<file path="config.mk">
export PLATFORM = ihp-sg13g2
export DESIGN_NAME = bist_response_checker_misr
export DESIGN_NICKNAME = d
export VERILOG_FILES = /design/src/rtl/bist_response_checker_pkg.sv /design/src/rtl/bist_response_checker_misr.sv
export SDC_FILE = /design/constraint.sdc
export NUM_CORES = 1
export LEC_CHECK = 0
export BUFFER_PORTS_ARGS = -buffer_cell sg13g2_buf_1
export CAP_MARGIN = 10
export CORE_MARGIN = 18
export CORE_UTILIZATION = 30
export CTS_BUF_LIST = sg13g2_buf_4 sg13g2_buf_8
export CTS_CLUSTER_SIZE = 6
export DETAILED_ROUTE_END_ITERATION = 6
export GPL_TIMING_DRIVEN = 0
export PLACE_DENSITY = 0.58
export SLEW_MARGIN = 20
export SYNTH_ARGS = -nofsm -noshare
export SYNTH_HDL_FRONTEND = slang
export SYNTH_SLANG_ARGS = --single-unit
</file>
<file path="constraint.sdc">
create_clock -name clk_i -period 0.8 [get_ports clk_i]
set_clock_uncertainty 0.1 [all_clocks]
set_input_delay 0.16 -clock clk_i [delete_from_list [all_inputs] [get_ports clk_i]]
set_output_delay 0.16 -clock clk_i [all_outputs]
set_load 0.05 [all_outputs]
</file>
<file path="src/rtl/bist_response_checker_pkg.sv">
// Shared types and constants for the BIST response checker: FSM state encoding,
// default datapath width and the width of the accepted-result counter.
package bist_response_checker_pkg;

  localparam int DEF_WIDTH = 24;
  localparam int COUNT_W   = 16;

  typedef enum logic [1:0] {
    ST_IDLE    = 2'd0,
    ST_RUN     = 2'd1,
    ST_COMPARE = 2'd2,
    ST_DONE    = 2'd3
  } state_e;

endpackage

</file>
<file path="src/rtl/bist_response_checker_misr.sv">
// Serial-shift multiple-input signature register: shifts left with the MSB
// feedback folded into bit 0, then XORs in the incoming result word.
module bist_response_checker_misr
  import bist_response_checker_pkg::*;
#(
  parameter int WIDTH = DEF_WIDTH
) (
  input  logic             clk_i,
  input  logic             rst_i,
  input  logic             en_i,
  input  logic             clr_i,
  input  logic [WIDTH-1:0] data_i,
  output logic [WIDTH-1:0] sig_o
);

  logic [WIDTH-1:0] misr_q;
  logic             fb;

  assign fb = misr_q[WIDTH-1] ^ data_i[WIDTH-1];

  // Clear outranks compaction so a new run always starts from a zero signature
  always_ff @(posedge clk_i or negedge rst_i) begin
    if (!rst_i) begin
      misr_q <= '0;
    end else if (clr_i) begin
      misr_q <= '0;
    end else if (en_i) begin
      misr_q <= {misr_q[WIDTH-2:0], fb} ^ data_i;
    end
  end

  assign sig_o = misr_q;

endmodule

</file>
After elaboration in Yosys (flattened, before gate mapping) --
Index checks and enable logic that the tools add are counted.
Word-level totals: word-level logic and storage cells 6, flip-flop bits (word level) 24, output and inout port bits 24
Cells by class: bitwise operators 2, muxes and demuxes 2, reductions and logical operators 1
Operators with widths (count):
- 24-bit two-way mux | 2
- 24-bit XOR | 1
- 2-bit nonzero test | 1
- 1-bit XOR | 1

Depth between registers and ports, before layout --
word-level depth 4, gate-level depth with buffers 5

Least setup slack after synthesis --
No wires, ideal clock.
path kind register to register, from reg misr_q[23], in the netlist sig_o[23], to reg misr_q[0], in the netlist sig_o[0], required time 578 ps, slack -79 ps, buffers on the path 0, arrival time 657 ps, cell stages (with the launch flop) 4, period minus slack after synthesis 879 ps, cell sequence dfrbpq_1 xnor2_1 nand4_1 nand3b_1
Between the ends: cells in the longest elaborated chain, start to end 4
Ends and longest elaborated chain:
- from (decl) | RTL line bist_response_checker_misr.sv:16 | logic [WIDTH-1:0] misr_q;
- from (signal assigned) | RTL line bist_response_checker_misr.sv:28 | misr_q <= {misr_q[WIDTH-2:0], fb} ^ data_i;
- 1-bit XOR | RTL line bist_response_checker_misr.sv:19 | assign fb = misr_q[WIDTH-1] ^ data_i[WIDTH-1];
- 24-bit XOR | RTL line bist_response_checker_misr.sv:28
- 24-bit two-way mux | RTL line bist_response_checker_misr.sv:27 | end else if (en_i) begin
- 24-bit two-way mux | RTL line bist_response_checker_misr.sv:25 | end else if (clr_i) begin
No other way between the ends. The select of a mux whose other input is x is not followed. A chain may end at the register's enable or synchronous reset.

Worst setup path in the final report --
from reg misr_q[4], in the netlist sig_o[4], to out sig_o[4]
RTL lines:
- to (decl) | RTL line bist_response_checker_misr.sv:13 | output logic [WIDTH-1:0] sig_o
No word-level cell between the ends.

==> flow_summary.json <==
{
  "outcome": "finished clean",
  "comb_power_share_pct": 22.9,
  "timing.final.crit_share_pct": 95.6,
  "cpMaxStageDelayCell": "dfrbpq_2",
  "synth_cell_types": 16,
  "drt.antenna.violating_nets": 0,
  "timing.fmax_ghz": 1.31,
  "ys.warnings.count": 1,
  "maxSlewHeadroom_pct": 90.1,
  "clock_tree.root_cell": "buf_4",
  "post_synth_inst_count": 131,
  "max_capacitance_violation_count": 0,
  "taps": 0,
  "critPathBufInv": 1,
  "critical-path-top-delay-family": "flip-flops",
  "cts-buffers-inserted": 5,
  "pwr_density_cell_mw_per_mm2": 892,
  "setup.worst_path.end_class": "output pin",
  "first_global_vias": 1182,
  "num_antenna_cells": 0,
  "power.sequential.fraction_pct": 60.4,
  "timing.final.max_slew_violations": 0,
  "crit_required_ns": 0.54,
  "die-area_mm2": 0.0160,
  "switching_share_pct": 22.7,
  "intPower_mw": 2.35,
  "setup-tns-final_ns": 0,
  "grt_antenna_before_repair": 0,
  "worst_pin_slew_ns": 0.247,
  "critical-path-max-stage-delay_ns": 0.21,
  "setup.worst_path.class": "flop to output pin",
  "layout-drive-gt1-share_pct": 39.6,
  "route.vias.total": 1046,
  "design_power_total_mw": 3.04,
  "grtUsageTotal_pct": 4.47,
  "wl_per_cell_um": 25.2,
  "clock_power_share_pct": 16.6,
  "detail_route.drc_violations": 0,
  "r2r.worst_path.cells": 3,
  "fp.dieH_um": 126,
  "htreeDepth": 2,
  "worst-endpoint-arrival_ns": 0.50,
  "avgSynthCellArea_um2": 18.7,
  "timing.final.ws_setup_ns": 0.0356,
  "post_place_worst_slack_ns": -0.184,
  "p_leak_nw": 308,
  "global_route.overflow_total": 0,
  "worstPathCellList": "buf_8",
  "start_kind": "flop",
  "design.final.nets": 226,
  "cp_max_fo": 3,
  "cts.reportedPaths.clkPinSlew_ns": 0.05,
  "tritoncts": "built",
  "route.detailed.vias_per_inst": 5.31,
  "post-route-util_pct": 43.6,
  "synth_seq_area_share_pct": 47.9,
  "synth-seq-cells": 24,
  "clk_latency_ns": 0.19,
  "cell_area_after_synthesis_mm2": 0.00245,
  "unrepaired_setup_endpoints_after_global_routing": "yes",
  "synthesis.nets": 159,
  "flow.area_growth_from_synthesis_pct": 38.8,
  "initial_core_util_pct": 31.4,
  "numPortBuffers": 49,
  "timing.final.crit_period_ns": 0.764,
  "floorplan.core_area_mm2": 0.00780,
  "ctsHoldBuffers": 0,
  "finalWirelength_mm": 4.96,
  "whs_path_depth": 2,
  "cts.sink_count": 24,
  "global_route_wire_length_before_repair_mm": 7.72,
  "io_pins": 52,
  "number_of_detailed_routing_iterations_run_before_antenna_repair": 4,
  "holdCritPathClass": "input pin to flop",
  "largest_register_ffs": 24,
  "whs_ns": 0.0297,
  "hold_viol": 0,
  "timing.final.setup_violations": 0,
  "place_congestion": 0.509,
  "power_switching_uw": 688,
  "grt_start_max_net_pins": 9,
  "dp_hpwl_mm": 3.81,
  "drtIter0Drc": 33,
  "power.ir.vdd_worst_mv": 6.16,
  "fp-row-count": 23,
  "die_w_um": 126,
  "max_fanout_violation_count": 0,
  "cts-root-to-sink-buffers": 2,
  "path_depth": 1
}
## Yosys cell counts
cell | n | area share [%]
dfrbpq_1 | 24 | 48
nor2_2 | 10 | 4.4
nor3_2 | 4 | 2.7
nand3b_1 | 1 | 0.52
nand3_1 | 1 | 0.37
nor3_1 | 19 | 7.0
nand4_1 | 1 | 0.44
inv_16 | 1 | 1.4
xnor2_1 | 1 | 0.59
inv_1 | 1 | 0.22
buf_4 | 3 | 1.8
buf_16 | 3 | 5.5
buf_8 | 2 | 1.9
nor2_1 | 36 | 11
xor2_1 | 23 | 14
nor4_2 | 1 | 0.89
## final timing paths
kind,slack (ns),end,from
worst min register to register,0.24,sig_o[5],sig_o[5]
worst max-delay path,0.04,sig_o[4],sig_o[4]
worst min-delay path,0.03,sig_o[20],clr_i
max in group asynchronous,0.08,sig_o[7],rst_i
worst max register to register,0.08,sig_o[0],sig_o[23]
min in group asynchronous,0.20,sig_o[17],rst_i
## cell type report
type	count	area, um2
plain buffers	8	227
clock buffers	5	72.6
clock inverters	1	5.44
fillers	461	4400
repair buffers	60	829
inverters	2	39.9
flip-flops and latches	24	1220
multi-input cells	97	1010
## routing by layer
metal / global-route usage, % / part of all wire, % / wire length (um) / vias up
Metal4: 0 / 0.63 / 31 / 0
Metal3: 8.22 / 53 / 2610 / 6
Metal5: 0 / 0 / 0 / -
Metal2: 9.78 / 47 / 2320 / 465
Metal1: - / - / - / 575
## cell families (layout without fill, tap and decap cells)
logic type / Yosys count / after routing / share of synthesized area [%]
xor gates and xnor gates: 24 / 24 / 14.2
buffers and inverters: 10 / 76 / 10.9
DFF: 24 / 24 / 47.9
and+or+nand+nor: 73 / 73 / 27.0
## layout by cell type (no fill, tap or decap)
cell and n:
buf_2 1, nor4_2 1, nand3_1 1, buf_8 26
nand3b_1 1, buf_16 3, buf_4 8, nor2_1 36
nand4_1 1, inv_1 2, buf_1 35, inv_16 1
xor2_1 23, nor2_2 10, nor3_1 19, nor3_2 4
dfrbpq_2 24, xnor2_1 1
## what timing repair did
action                                  in CTS  in global routing
endpoints found under the setup margin      24                 26
setup buffers                                0                  1
pin swaps                                    0                  2
gates resized for setup                     54                 20
## stage by stage
step | area [um2] | std cells
6_report | 3400 | 197
2_1_floorplan | 2490 | 131
5_1_grt | 3400 | 197
3_3_place_gp | 2850 | 180
3_5_place_dp | 2920 | 190
4_1_cts | 3230 | 196
## power by group through the flow
| stage | Clock (mW) | Combinational (mW) | Sequential, mW |
|---|---|---|---|
| after detailed placement | 0 | 0.546 | 1.83 |
| after global routing | 0.572 | 0.745 | 1.84 |
| after global placement | 0 | 0.535 | 1.83 |
| final | 0.506 | 0.696 | 1.84 |
| after floorplan | 0 | 0.236 | 1.99 |
| after CTS | 0.522 | 0.634 | 1.82 |
(Power assumes the default switching activity.)
